**src/rtl/rv_core_pkg.sv**
```systemverilog
// Shared definitions for the RISC-V core front end: NOP encoding, reset PC,
// fetch FSM states and a word-alignment helper.
// Build option MISALIGN_CHECK_EN adds the FAULT fetch state.
package rv_core_pkg;

  localparam logic [31:0] NOP_INSTR        = 32'h0000_0013;
  localparam logic [31:0] DEFAULT_RESET_PC = 32'h0000_0000;

  typedef enum logic [2:0] {
    FETCH_IDLE  = 3'd0,
    FETCH_REQ   = 3'd1,
    FETCH_WAIT  = 3'd2,
    FETCH_HOLD  = 3'd3,
    FETCH_DRAIN = 3'd4
`ifdef MISALIGN_CHECK_EN
    , FETCH_FAULT = 3'd5
`endif
  } fetch_state_e;

  // Clear the byte-offset bits of an address.
  function automatic logic [31:0] word_align(input logic [31:0] addr);
    return addr & 32'hFFFF_FFFC;
  endfunction

endpackage

```
**src/rtl/fetch_pc_gen.sv**
```systemverilog
// Program counter and next-PC select (redirect > +4 advance > hold).
// Latency: pc_nxt_o is combinational, the PC register updates on the next edge.
// Backpressure: none; the caller only asserts advance_i on an accepted request.
// Redirect targets are always forced word-aligned; with MISALIGN_CHECK_EN a
// misaligned target is also reported on misalign_o.
module fetch_pc_gen
  import rv_core_pkg::*;
#(
  parameter logic [31:0] RESET_PC = DEFAULT_RESET_PC
) (
  input  logic        clk,
  input  logic        rst,
  input  logic        redirect_i,
  input  logic [31:0] redirect_pc_i,
  input  logic        advance_i,
  output logic [31:0] pc_nxt_o
`ifdef MISALIGN_CHECK_EN
  , output logic      misalign_o
`endif
);

  logic [31:0] pc_q;
  logic [31:0] pc_d;

  // Next-PC select: a redirect overrides the sequential +4 (which wraps at 2^32).
  always_comb begin
    pc_d = pc_q;
    if (redirect_i) begin
      pc_d = word_align(redirect_pc_i);
    end else if (advance_i) begin
      pc_d = pc_q + 32'd4;
    end
  end

  // PC register.
  always_ff @(posedge clk or posedge rst) begin
    if (rst) begin
      pc_q <= RESET_PC;
    end else begin
      pc_q <= pc_d;
    end
  end

  assign pc_nxt_o = pc_d;

`ifdef MISALIGN_CHECK_EN
  assign misalign_o = redirect_i && (redirect_pc_i[1:0] != 2'b00);
`endif

endmodule

```
**src/rtl/instr_fetch_unit.sv**
```systemverilog
// Instruction fetch: PC, single-outstanding imem req/gnt/rvalid, presented instr.
// Latency: zero-wait memory gives instr_valid 2 cycles after the request, 1 per 2 cycles.
// Backpressure: stall at response time parks in HOLD with outputs frozen, no new request.
// Build option MISALIGN_CHECK_EN: misaligned redirect -> sticky fault, fetch halts.
module instr_fetch_unit
  import rv_core_pkg::*;
#(
  parameter logic [31:0] RESET_PC = DEFAULT_RESET_PC
) (
  input  logic        clk,
  input  logic        rst,
  output logic        imem_req,
  output logic [31:0] imem_addr,
  input  logic        imem_gnt,
  input  logic        imem_rvalid,
  input  logic [31:0] imem_rdata,
  input  logic        stall,
  input  logic        redirect,
  input  logic [31:0] redirect_pc,
  output logic [31:0] instr_op_1,
  output logic [31:0] instr_pc,
  output logic        instr_valid,
  output logic        misalign_fault
);

  fetch_state_e state_q;
  logic         flush_q;   // the response still owed by memory is stale
  logic         req_q;
  logic [31:0]  addr_q;    // address of the in-flight request, distinct from the PC
  logic [31:0]  op_q;
  logic [31:0]  ipc_q;
  logic         valid_q;

  logic         redirect_ok;
  logic         advance;
  logic [31:0]  pc_nxt;

`ifdef MISALIGN_CHECK_EN
  logic         misalign;
  logic         fault_q;
  // Once faulted the unit is dead until reset, so redirects are ignored.
  assign redirect_ok = redirect && (state_q != FETCH_FAULT);
`else
  assign redirect_ok = redirect;
`endif

  // The PC only moves forward when memory accepts a request issued from REQ;
  // the grant that ends DRAIN belongs to a stale address and must not advance.
  assign advance = (state_q == FETCH_REQ) && imem_gnt;

  fetch_pc_gen #(
    .RESET_PC      (RESET_PC)
  ) u_pc_gen (
    .clk           (clk),
    .rst           (rst),
    .redirect_i    (redirect_ok),
    .redirect_pc_i (redirect_pc),
    .advance_i     (advance),
    .pc_nxt_o      (pc_nxt)
`ifdef MISALIGN_CHECK_EN
    , .misalign_o  (misalign)
`endif
  );

  // Fetch sequencing, request handshake and the presented-instruction register.
  always_ff @(posedge clk or posedge rst) begin
    if (rst) begin
      state_q <= FETCH_IDLE;
      flush_q <= 1'b0;
      req_q   <= 1'b0;
      addr_q  <= RESET_PC;
      op_q    <= NOP_INSTR;
      ipc_q   <= RESET_PC;
      valid_q <= 1'b0;
`ifdef MISALIGN_CHECK_EN
      fault_q <= 1'b0;
`endif
    end else begin
      // A presented instruction is consumed whenever downstream is not stalled.
      if (valid_q && !stall) begin
        valid_q <= 1'b0;
        op_q    <= NOP_INSTR;
      end

      case (state_q)
        FETCH_IDLE: begin
          state_q <= FETCH_REQ;
          req_q   <= 1'b1;
          addr_q  <= pc_nxt;
        end
        FETCH_REQ: begin
          // A request already on the bus cannot be withdrawn; a redirect just
          // marks its eventual response as stale.
          if (redirect_ok) begin
            flush_q <= 1'b1;
          end
          if (imem_gnt) begin
            state_q <= FETCH_WAIT;
            req_q   <= 1'b0;
          end else if (redirect_ok) begin
            state_q <= FETCH_DRAIN;
          end
        end
        FETCH_DRAIN: begin
          if (imem_gnt) begin
            state_q <= FETCH_WAIT;
            req_q   <= 1'b0;
          end
        end
        FETCH_WAIT: begin
          if (imem_rvalid) begin
            flush_q <= 1'b0;
            if (!flush_q && !redirect_ok) begin
              valid_q <= 1'b1;
              op_q    <= imem_rdata;
              ipc_q   <= addr_q;
            end
            if (!flush_q && !redirect_ok && stall) begin
              state_q <= FETCH_HOLD;
            end else begin
              state_q <= FETCH_REQ;
              req_q   <= 1'b1;
              addr_q  <= pc_nxt;
            end
          end else if (redirect_ok) begin
            flush_q <= 1'b1;
          end
        end
        FETCH_HOLD: begin
          if (redirect_ok || !stall) begin
            state_q <= FETCH_REQ;
            req_q   <= 1'b1;
            addr_q  <= pc_nxt;
          end
        end
        default: begin
        end
      endcase

      // A redirect squashes whatever is presented, including a stalled one.
      if (redirect_ok) begin
        valid_q <= 1'b0;
        op_q    <= NOP_INSTR;
      end

`ifdef MISALIGN_CHECK_EN
      // Misaligned target: stop fetching for good and drop any response.
      if (redirect_ok && misalign) begin
        state_q <= FETCH_FAULT;
        req_q   <= 1'b0;
        flush_q <= 1'b0;
        fault_q <= 1'b1;
      end
`endif
    end
  end

  assign imem_req    = req_q;
  assign imem_addr   = addr_q;
  assign instr_op_1  = op_q;
  assign instr_pc    = ipc_q;
  assign instr_valid = valid_q;
`ifdef MISALIGN_CHECK_EN
  assign misalign_fault = fault_q;
`else
  assign misalign_fault = 1'b0;
`endif

endmodule

```
**config.mk**
```make
export PLATFORM = asap7
export DESIGN_NAME = instr_fetch_unit
export DESIGN_NICKNAME = d
export VERILOG_FILES = /design/src/rtl/rv_core_pkg.sv /design/src/rtl/fetch_pc_gen.sv /design/src/rtl/instr_fetch_unit.sv
export SDC_FILE = /design/constraint.sdc
export NUM_CORES = 1
export LEC_CHECK = 0
export BUFFER_PORTS_ARGS = -buffer_cell BUFx2_ASAP7_75t_R
export CAP_MARGIN = 25
export CORE_UTILIZATION = 50
export CORNER = TC
export DETAILED_ROUTE_END_ITERATION = 8
export PLACE_DENSITY = 0.89
export SETUP_SLACK_MARGIN = 30.0
export SLEW_MARGIN = 20
export SYNTH_ARGS = -nofsm -noshare
export SYNTH_HDL_FRONTEND = slang
export SYNTH_HIERARCHICAL = 1
export SYNTH_MINIMUM_KEEP_SIZE = 0
export SYNTH_SLANG_ARGS = --single-unit
```
**constraint.sdc**
```tcl
# times in ps, capacitances in fF
create_clock -name clk -period 380 [get_ports clk]
set_input_delay 19 -clock clk [delete_from_list [all_inputs] [get_ports clk]]
set_output_delay 19 -clock clk [all_outputs]
set_load 1 [all_outputs]
```
**asap7_excerpts/config.mk**
```make
# Excerpt of asap7/config.mk
# The design's config.mk overrides what is set with ?=.
export DONT_USE_CELLS          = *x1p*_ASAP7* *xp*_ASAP7*
export DONT_USE_CELLS          += SDF* ICG*
export PLACE_DENSITY ?= 0.60
export MIN_ROUTING_LAYER       ?= M2
export MIN_CLK_ROUTING_LAYER   ?= M4
export MAX_ROUTING_LAYER       ?= M7
```
**asap7_excerpts/tech.lef**
```lef
# Excerpt of asap7/lef/asap7_tech_1x_201209.lef
LAYER M2
  TYPE ROUTING ;
  DIRECTION HORIZONTAL ;
  WIDTH 0.018 ;
  PITCH 0.045 0.036 ;
END M2
LAYER M3
  TYPE ROUTING ;
  DIRECTION VERTICAL ;
  PITCH 0.036 ;
  WIDTH 0.018 ;
END M3
LAYER M4
  TYPE ROUTING ;
  DIRECTION HORIZONTAL ;
  PITCH 0.048 ;
  WIDTH 0.024 ;
END M4
LAYER M5
  TYPE ROUTING ;
  DIRECTION VERTICAL ;
  PITCH 0.048 ;
  WIDTH 0.024 ;
END M5
LAYER M6
  TYPE ROUTING ;
  DIRECTION HORIZONTAL ;
  PITCH 0.064 ;
  WIDTH 0.032 ;
END M6
LAYER M7
  TYPE ROUTING ;
  DIRECTION VERTICAL ;
  PITCH 0.064 ;
  WIDTH 0.032 ;
  TYPE ROUTING ;
  DIRECTION VERTICAL ;
END M7
# Excerpt of asap7/lef/asap7sc7p5t_28_R_1x_220121a.lef
SITE asap7sc7p5t
  CLASS CORE ;
  SIZE 0.054 BY 0.270 ;
END asap7sc7p5t
```
**asap7_excerpts/setRC.tcl**
```tcl
# Excerpt of asap7/setRC.tcl
# Resistance in kohm and capacitance in fF, per um of wire. Final timing uses extracted values instead.
set_layer_rc -layer M2 -resistance 4.62311E-02 -capacitance 1.84542E-01
set_layer_rc -layer M3 -resistance 3.63251E-02 -capacitance 1.53955E-01
set_layer_rc -layer M4 -resistance 2.03083E-02 -capacitance 1.89434E-01
set_layer_rc -layer M5 -resistance 1.93005E-02 -capacitance 1.71593E-01
set_layer_rc -layer M6 -resistance 1.18619E-02 -capacitance 1.76146E-01
set_layer_rc -layer M7 -resistance 1.25311E-02 -capacitance 1.47030E-01
set_wire_rc -signal -resistance 3.23151E-02 -capacitance 1.73323E-01
set_wire_rc -clock -resistance 5.13971E-02 -capacitance 1.44549E-01
```
**asap7_excerpts/cells.lib**
```liberty
/* Excerpt of the cell library that the flow read, with its values unchanged. It holds, for a
   selection of cell families, the type with the most total area after synthesis. It also covers
   part of the worst setup path after layout. Some of that path's arcs have their delay table, in
   full. Units and nominal conditions, the same in each file, are given once. Other cells,
   attributes and tables are omitted. */
/* asap7/lib/NLDM/asap7sc7p5t_AO_RVT_TT_nldm_211120.lib.gz */
library (asap7sc7p5t_AO_RVT_TT_nldm_211120) {
  delay_model : table_lookup;
  capacitive_load_unit (1,ff);
  leakage_power_unit : "1pW";
  time_unit : "1ps";
  voltage_unit : "1V";
  nom_temperature : 25;
  nom_voltage : 0.7;
  operating_conditions (PVT_0P7V_25C) {
    process : 1;
    temperature : 25;
    voltage : 0.7;
  }
  lu_table_template (delay_template_7x7_x1) {
    variable_1 : input_net_transition;
    variable_2 : total_output_net_capacitance;
  }
  cell (AOI21x1_ASAP7_75t_R) {
    area : 0.11664;
    pin (Y) {
      direction : output;
      function : "(!A1 * !B) + (!A2 * !B)";
      max_capacitance : 23.04;
      timing () {
        related_pin : "A1";
        timing_sense : negative_unate;
        timing_type : combinational;
        cell_rise (delay_template_7x7_x1) {
          index_1 ("5, 10, 20, 40, 80, 160, 320");
          index_2 ("0.36, 0.72, 1.44, 2.88, 5.76, 11.52, 23.04");
          values ( \
            "8.22399, 9.76198, 12.7172, 18.4167, 29.631, 51.928, 96.4664", \
            "9.4793, 11.0027, 13.9756, 19.7324, 31.0021, 53.3398, 97.9314", \
            "11.3523, 13.1862, 16.4899, 22.2574, 33.635, 56.0495, 100.545", \
            "14.0244, 16.2676, 20.1967, 27.066, 38.7575, 61.2457, 105.968", \
            "17.652, 20.5983, 25.655, 34.1031, 48.176, 71.9546, 116.575", \
            "22.6712, 26.352, 33.1994, 44.1674, 61.6613, 90.2957, 138.16", \
            "30.0148, 35.0415, 43.6457, 58.3242, 81.2766, 117.094, 175.025" \
          );
        }
      }
    }
    pin (A1) {
      direction : input;
      capacitance : 1.11252;
    }
    pin (A2) {
      direction : input;
      capacitance : 0.963289;
    }
    pin (B) {
      direction : input;
      capacitance : 1.13437;
    }
  }
}
/* asap7/lib/NLDM/asap7sc7p5t_INVBUF_RVT_TT_nldm_220122.lib.gz */
library (asap7sc7p5t_INVBUF_RVT_TT_nldm_211120) {
  lu_table_template (delay_template_7x7_x1) {
    variable_1 : input_net_transition;
    variable_2 : total_output_net_capacitance;
  }
  cell (BUFx2_ASAP7_75t_R) {
    area : 0.0729;
    pin (Y) {
      direction : output;
      function : "A";
      max_capacitance : 92.16;
      timing () {
        related_pin : "A";
        timing_sense : positive_unate;
        timing_type : combinational;
        cell_fall (delay_template_7x7_x1) {
          index_1 ("5, 10, 20, 40, 80, 160, 320");
          index_2 ("1.44, 2.88, 5.76, 11.52, 23.04, 46.08, 92.16");
          values ( \
            "18.469, 21.5177, 26.7805, 36.4587, 55.2937, 92.8053, 167.651", \
            "20.1543, 23.2247, 28.4881, 38.1668, 57.0363, 94.5265, 169.396", \
            "23.8343, 26.8191, 32.0155, 41.7962, 60.6564, 98.2173, 173.081", \
            "30.2713, 33.4216, 38.7057, 48.4234, 67.1997, 104.667, 179.54", \
            "39.1506, 42.5447, 48.1008, 57.9234, 76.8625, 114.324, 189.127", \
            "51.4428, 55.2048, 61.1634, 71.2342, 90.1515, 127.804, 202.553", \
            "67.8243, 72.1925, 78.8022, 89.4095, 108.375, 145.638, 220.33" \
          );
        }
      }
    }
    pin (A) {
      direction : input;
      capacitance : 0.534279;
    }
  }
  cell (INVx1_ASAP7_75t_R) {
    area : 0.04374;
    leakage_power () {
      value : 51.1588;
    }
    pin (Y) {
      direction : output;
      function : "!A";
      max_capacitance : 46.08;
    }
    pin (A) {
      direction : input;
      capacitance : 0.619928;
    }
  }
}
/* asap7/lib/NLDM/asap7sc7p5t_OA_RVT_TT_nldm_211120.lib.gz */
library (asap7sc7p5t_OA_RVT_TT_nldm_211120) {
  cell (OA21x2_ASAP7_75t_R) {
    area : 0.10206;
    leakage_power () {
      value : 177.822;
    }
    pin (Y) {
      direction : output;
      function : "(A1 * B) + (A2 * B)";
      max_capacitance : 92.16;
    }
    pin (A1) {
      direction : input;
      capacitance : 0.554684;
    }
    pin (A2) {
      direction : input;
      capacitance : 0.584891;
    }
    pin (B) {
      direction : input;
      capacitance : 0.572654;
    }
  }
}
/* asap7/lib/NLDM/asap7sc7p5t_SEQ_RVT_TT_nldm_220123.lib */
library (asap7sc7p5t_SEQ_RVT_TT_nldm_220123) {
  lu_table_template (delay_template_7x7) {
    variable_1 : input_net_transition;
    variable_2 : total_output_net_capacitance;
  }
  cell (DFFASRHQNx1_ASAP7_75t_R) {
    area : 0.37908;
    leakage_power () {
      value : 288.555;
    }
    pin (QN) {
      direction : output;
      function : "IQN";
      max_capacitance : 46.08;
      timing () {
        related_pin : "CLK";
        timing_sense : non_unate;
        timing_type : rising_edge;
        cell_fall (delay_template_7x7) {
          index_1 ("5, 10, 20, 40, 80, 160, 320");
          index_2 ("0.72, 1.44, 2.88, 5.76, 11.52, 23.04, 46.08");
          values ( \
            "52.3163, 58.133, 67.2161, 80.6453, 102.26, 141.037, 216.121", \
            "54.0278, 59.8579, 68.9454, 82.3745, 103.994, 142.767, 217.848", \
            "57.3852, 63.2169, 72.3062, 85.7377, 107.359, 146.133, 221.215", \
            "63.0432, 68.8819, 77.9739, 91.4094, 113.046, 151.79, 226.828", \
            "71.2421, 77.1001, 86.1947, 99.6339, 121.274, 160.028, 235.072", \
            "82.509, 88.3227, 97.4044, 110.844, 132.466, 171.227, 246.26", \
            "97.6352, 103.419, 112.47, 125.896, 147.549, 186.348, 261.403" \
          );
        }
      }
    }
    pin (CLK) {
      direction : input;
      capacitance : 0.462899;
    }
    pin (D) {
      direction : input;
      capacitance : 0.561679;
    }
    pin (RESETN) {
      direction : input;
      capacitance : 0.73979;
    }
    pin (SETN) {
      direction : input;
      capacitance : 1.07945;
    }
    ff (IQN,IQNN) {
      clear : "!SETN";
      clocked_on : "CLK";
      next_state : "!D";
      preset : "!RESETN";
    }
  }
}
/* asap7/lib/NLDM/asap7sc7p5t_SIMPLE_RVT_TT_nldm_211120.lib.gz */
library (asap7sc7p5t_SIMPLE_RVT_TT_nldm_211120) {
  cell (NAND2x1_ASAP7_75t_R) {
    area : 0.08748;
    leakage_power () {
      value : 91.2355;
    }
    pin (Y) {
      direction : output;
      function : "(!A) + (!B)";
      max_capacitance : 46.08;
    }
    pin (A) {
      direction : input;
      capacitance : 0.990183;
    }
    pin (B) {
      direction : input;
      capacitance : 0.990331;
    }
  }
}
```
# The excerpt's cells in the synthesized netlist
# synth_cell_usage
cell_type,count,total_area_um2
DFFASRHQNx1,134,50.797
NAND2x1,101,8.835
OA21x2,66,6.736
INVx1,108,4.724
AOI21x1,32,3.732
BUFx2,16,1.166
other types (26),231,24.524
all cells,688,100.515

# Worst setup path after layout, arc by arc
# Loads are pin plus wire capacitance. Wire resistance can move a delay away from a plain table lookup.
# layout_launch
kind,register to register
launch_clock_arrival_ps,82.3
# layout_arcs
cell_type,pins,edges,input_wire_delay_ps,in_slew_ps,fanout,load_fF,arc_delay_ps,t_out_ps
DFFASRHQNx1,CLK to QN,rise to fall,0.0,13.9,2,1.88,63.9,146.2
BUFx3,A to Y,fall to fall,0.1,31.5,7,5.79,31.2,177.6
INVx2,A to Y,fall to rise,0.9,19.0,5,3.75,16.1,194.6
AND2x2,B to Y,rise to rise,0.3,20.8,3,2.70,27.4,222.2
AND4x1,D to Y,rise to rise,0.2,17.7,2,3.43,45.0,267.3
BUFx12f,A to Y,rise to rise,0.5,38.8,92,83.28,28.3,296.1
NAND2x1,B to Y,rise to fall,58.1,190.6,1,1.01,22.9,377.1
BUFx2,A to Y,fall to fall,0.1,35.4,1,1.48,28.8,406.0
AOI21x1,A1 to Y,fall to rise,0.2,10.6,1,1.01,12.3,418.5
# layout_path_end
arrival_ps,418.6
required_time_ps,437.2
setup_slack_ps,18.6

==> qor.yml <==
status: "finished, final reports clean"
maxSlewViolCount: 0
net-switching-power_mw: 0.2397
pwr_density_cell_nw_per_um2: 6186
rsz0062_at_grt: "yes"
switching_share: 0.2822
cp-start-kind: "flop"
postRouteAntennaNets: 0
drive_gt1_frac: 0.4484
die_x_um: 16.18
relSlewSlack: 0.3045
final_hold_viol_count: 0
crit_type: "flop to flop"
maxCapViolCount: 0
root_buffer: "BUFx4"
drt_iter0_drc: 171
setup_viol: 0
synth.avg_cell_area_um2: 0.1461
p_leak_nw: 108.8
hold_class: "input pin to flop"
portBuffers: 165
dr_total_vias: 8122
viasPerCell: 6.360
layout.nets: 1230
period_minus_slack_ps: 361.4
cts.sinks: 134
reg2reg_from: "state_q[1]"
critPathMaxFanout: 92
required_ps: 437
area_growth_pct: 36.63
seq_power_share: 0.375
htreeDepth: 4
chipHeight_um: 16.18
arrival_ps: 419
cts_buffers: 17
first_global_vias: 7713
post-place-ws_ps: 24.79
grt.total_usage: 0.1101
seq_area_frac_synth: 0.5054
drc: 0
clock_path_buffers: 2
clockPowerShare: 0.483
clk_transition_reported_paths_ps: 14
die-area_um2: 261.7
ir_drop_uv: 2851
pin_count: 169
setup.worst_path.start: "state_q[1]"
start_util: 0.5060
layout_setup_ws_ps: 18.60
drt_pass1_iterations: 2
slowest_delay_ps: 64
grt_max_degree: 93
synth_area_um2: 100.5
insertedDiodeCount: 0
grt_pass1_wl_um: 3760
hp-start: "redirect"
synthArstFlopShare: 1.000
overflow: 0
setup-tns-final_ps: 0
power.total_mw: 0.8495
internal-power_mw: 0.6097
synth_flop_cell: "DFFASRHQNx1"
yosys.cell_types.count: 32
cts_tree: "done"
synth_cells: 688
core-area_um2: 198.6
slowest_stage: "DFFASRHQNx1"
post_drt_wl_per_cell_um: 1.843
combPwrFrac: 0.142
num_rows: 52
worstPathCellList: "BUFx3, INVx2, AND2x2, AND4x1, BUFx12f, NAND2x1, BUFx2, AOI21x1"
tightest_slew_ps: 222.6
clock-skew-final_ps: 5.700
finalCritPeriodShare: 0.9511
drt_wl_total_um: 2354
hpwlAfterDp_um: 1432
clock_latency_ps: 83
ys.warnings.count: 33
synth_seq_cells: 134
gp_congestion: 0.5344
crit_path_end_kind: "flop"
fmax_mhz: 2767
[power groups by stage]
stage | logic (mW) | registers, mW | clock network (mW)
after floorplan | 0.0657 | 0.322 | 0
after global placement | 0.0920 | 0.325 | 0
after detailed placement | 0.0927 | 0.325 | 0
after CTS | 0.119 | 0.319 | 0.412
after global routing | 0.127 | 0.320 | 0.429
final | 0.121 | 0.319 | 0.410
[flip-flops by register name, summed over array words and instances, names as in the netlist]
register,flops
instr_valid,1
flush_q,1
instr_op_1,32
u_pc_gen/pc_q,32
instr_pc,32
imem_addr,32
state_q,3
imem_req,1
[path summary, 6_finish.rpt]
kind | endpoint | slack, ps | cells past startpoint
max | instr_op_1[23] | 19 | 8
min | u_pc_gen/pc_q[30] | 2 | 3
max reg2reg | instr_op_1[23] | 19 | 8
min reg2reg | u_pc_gen/pc_q[1] | 56 | 1
max in group asynchronous | instr_pc[0] | 234 | 6
min in group asynchronous | imem_addr[23] | 12 | 5
[worst max-delay path: cells and delay by family (launching register included)]
kind                   cells  cell delay (ps)
AOI/OAI and AO/OA          1               12
buffers and inverters      4              104
DFF                        1               64
and+or+nand+nor            3               95
[metal layers]
| metal | wire [um] | track usage | part of all wire | vias up |
|---|---|---|---|---|
| M3 | 1190 | 0.2306 | 0.51 | 642 |
| M7 | 0 | 0 | 0 | - |
| M4 | 308 | 0.03167 | 0.13 | 80 |
| M5 | 73 | 0.03041 | 0.031 | 0 |
| M2 | 782 | 0.2463 | 0.33 | 4380 |
| M1 | - | - | - | 3020 |
| M6 | 0 | 0 | 0 | 0 |
[cells in the mapped netlist, drive strengths merged, types with 4 or more instances]
cell / instances / share of area
NOR2: 5 / 0.0044
AO21: 32 / 0.028
OR5: 10 / 0.012
OR3: 47 / 0.041
OA21: 66 / 0.067
OR2: 11 / 0.0096
BUF: 40 / 0.044
AND3: 12 / 0.010
OAI21: 13 / 0.015
NAND2: 101 / 0.088
AOI21: 32 / 0.037
XOR2: 16 / 0.026
OR4: 17 / 0.017
XNOR2: 4 / 0.0064
AND2: 24 / 0.021
DFFASRHQN: 134 / 0.51
INV: 110 / 0.048
[layout by cell type (no fill, tap or decap), types with 2 or more instances in the layout]
cell type	instances
AND2x2	22
AND2x4	2
AND3x1	11
AND4x1	2
AO21x1	32
AO22x1	2
AO31x2	2
AOI21x1	32
AOI22x1	2
BUFx10	17
BUFx2	346
BUFx3	14
BUFx6f	4
BUFx8	4
DFFASRHQNx1	134
INVx1	106
INVx2	2
INVx3	5
INVx4	2
NAND2x1	100
NOR2x1	5
OA21x2	66
OAI21x1	13
OR2x2	11
OR3x1	47
OR4x1	16
OR5x1	9
TIEHIx1	134
XNOR2x2	4
XOR2x2	16
[stage by stage]
step                utilization  instance area (um2)  hold WS (ps)  cells
floorplan                     -                106.6         24.86    820
global placement         0.5978                118.7         43.30   1063
detailed placement       0.5978                118.7         45.27   1063
CTS                      0.6885                136.8        0.1082   1272
global route             0.6914                137.3        0.7482   1277
finish                   0.6914                137.3         2.355   1277
[cell type report]
| class | instances | area (um2) |
|---|---|---|
| flip-flops and latches | 134 | 50.80 |
| fillers | 900 | 61.31 |
| repair buffers | 361 | 27.00 |
| tie cells | 135 | 5.905 |
| clock buffers | 26 | 4.564 |
| well taps | 104 | 3.033 |
| multi-input cells | 401 | 40.63 |
| inverters | 110 | 4.913 |
| clock inverters | 6 | 0.4811 |
[kinds of logic (layout without fill, tap and decap cells)]
group | after synthesis | in the layout | synth area share
buf+inv | 150 | 503 | 0.09167
compound gates | 151 | 151 | 0.1613
other cells | 3 | 135 | 0.001305
flops | 134 | 134 | 0.5054
xor+xnor | 20 | 20 | 0.03191
simple gates | 230 | 230 | 0.2084
[repair_timing]
action	CTS	global route
hold buffers	176	1
endpoints found under the setup margin	6	19
setup buffers	1	4
gates resized for setup	3	3
pin swaps	1	5
hold endpoints to repair	171	1
(Power assumes the default switching activity.)
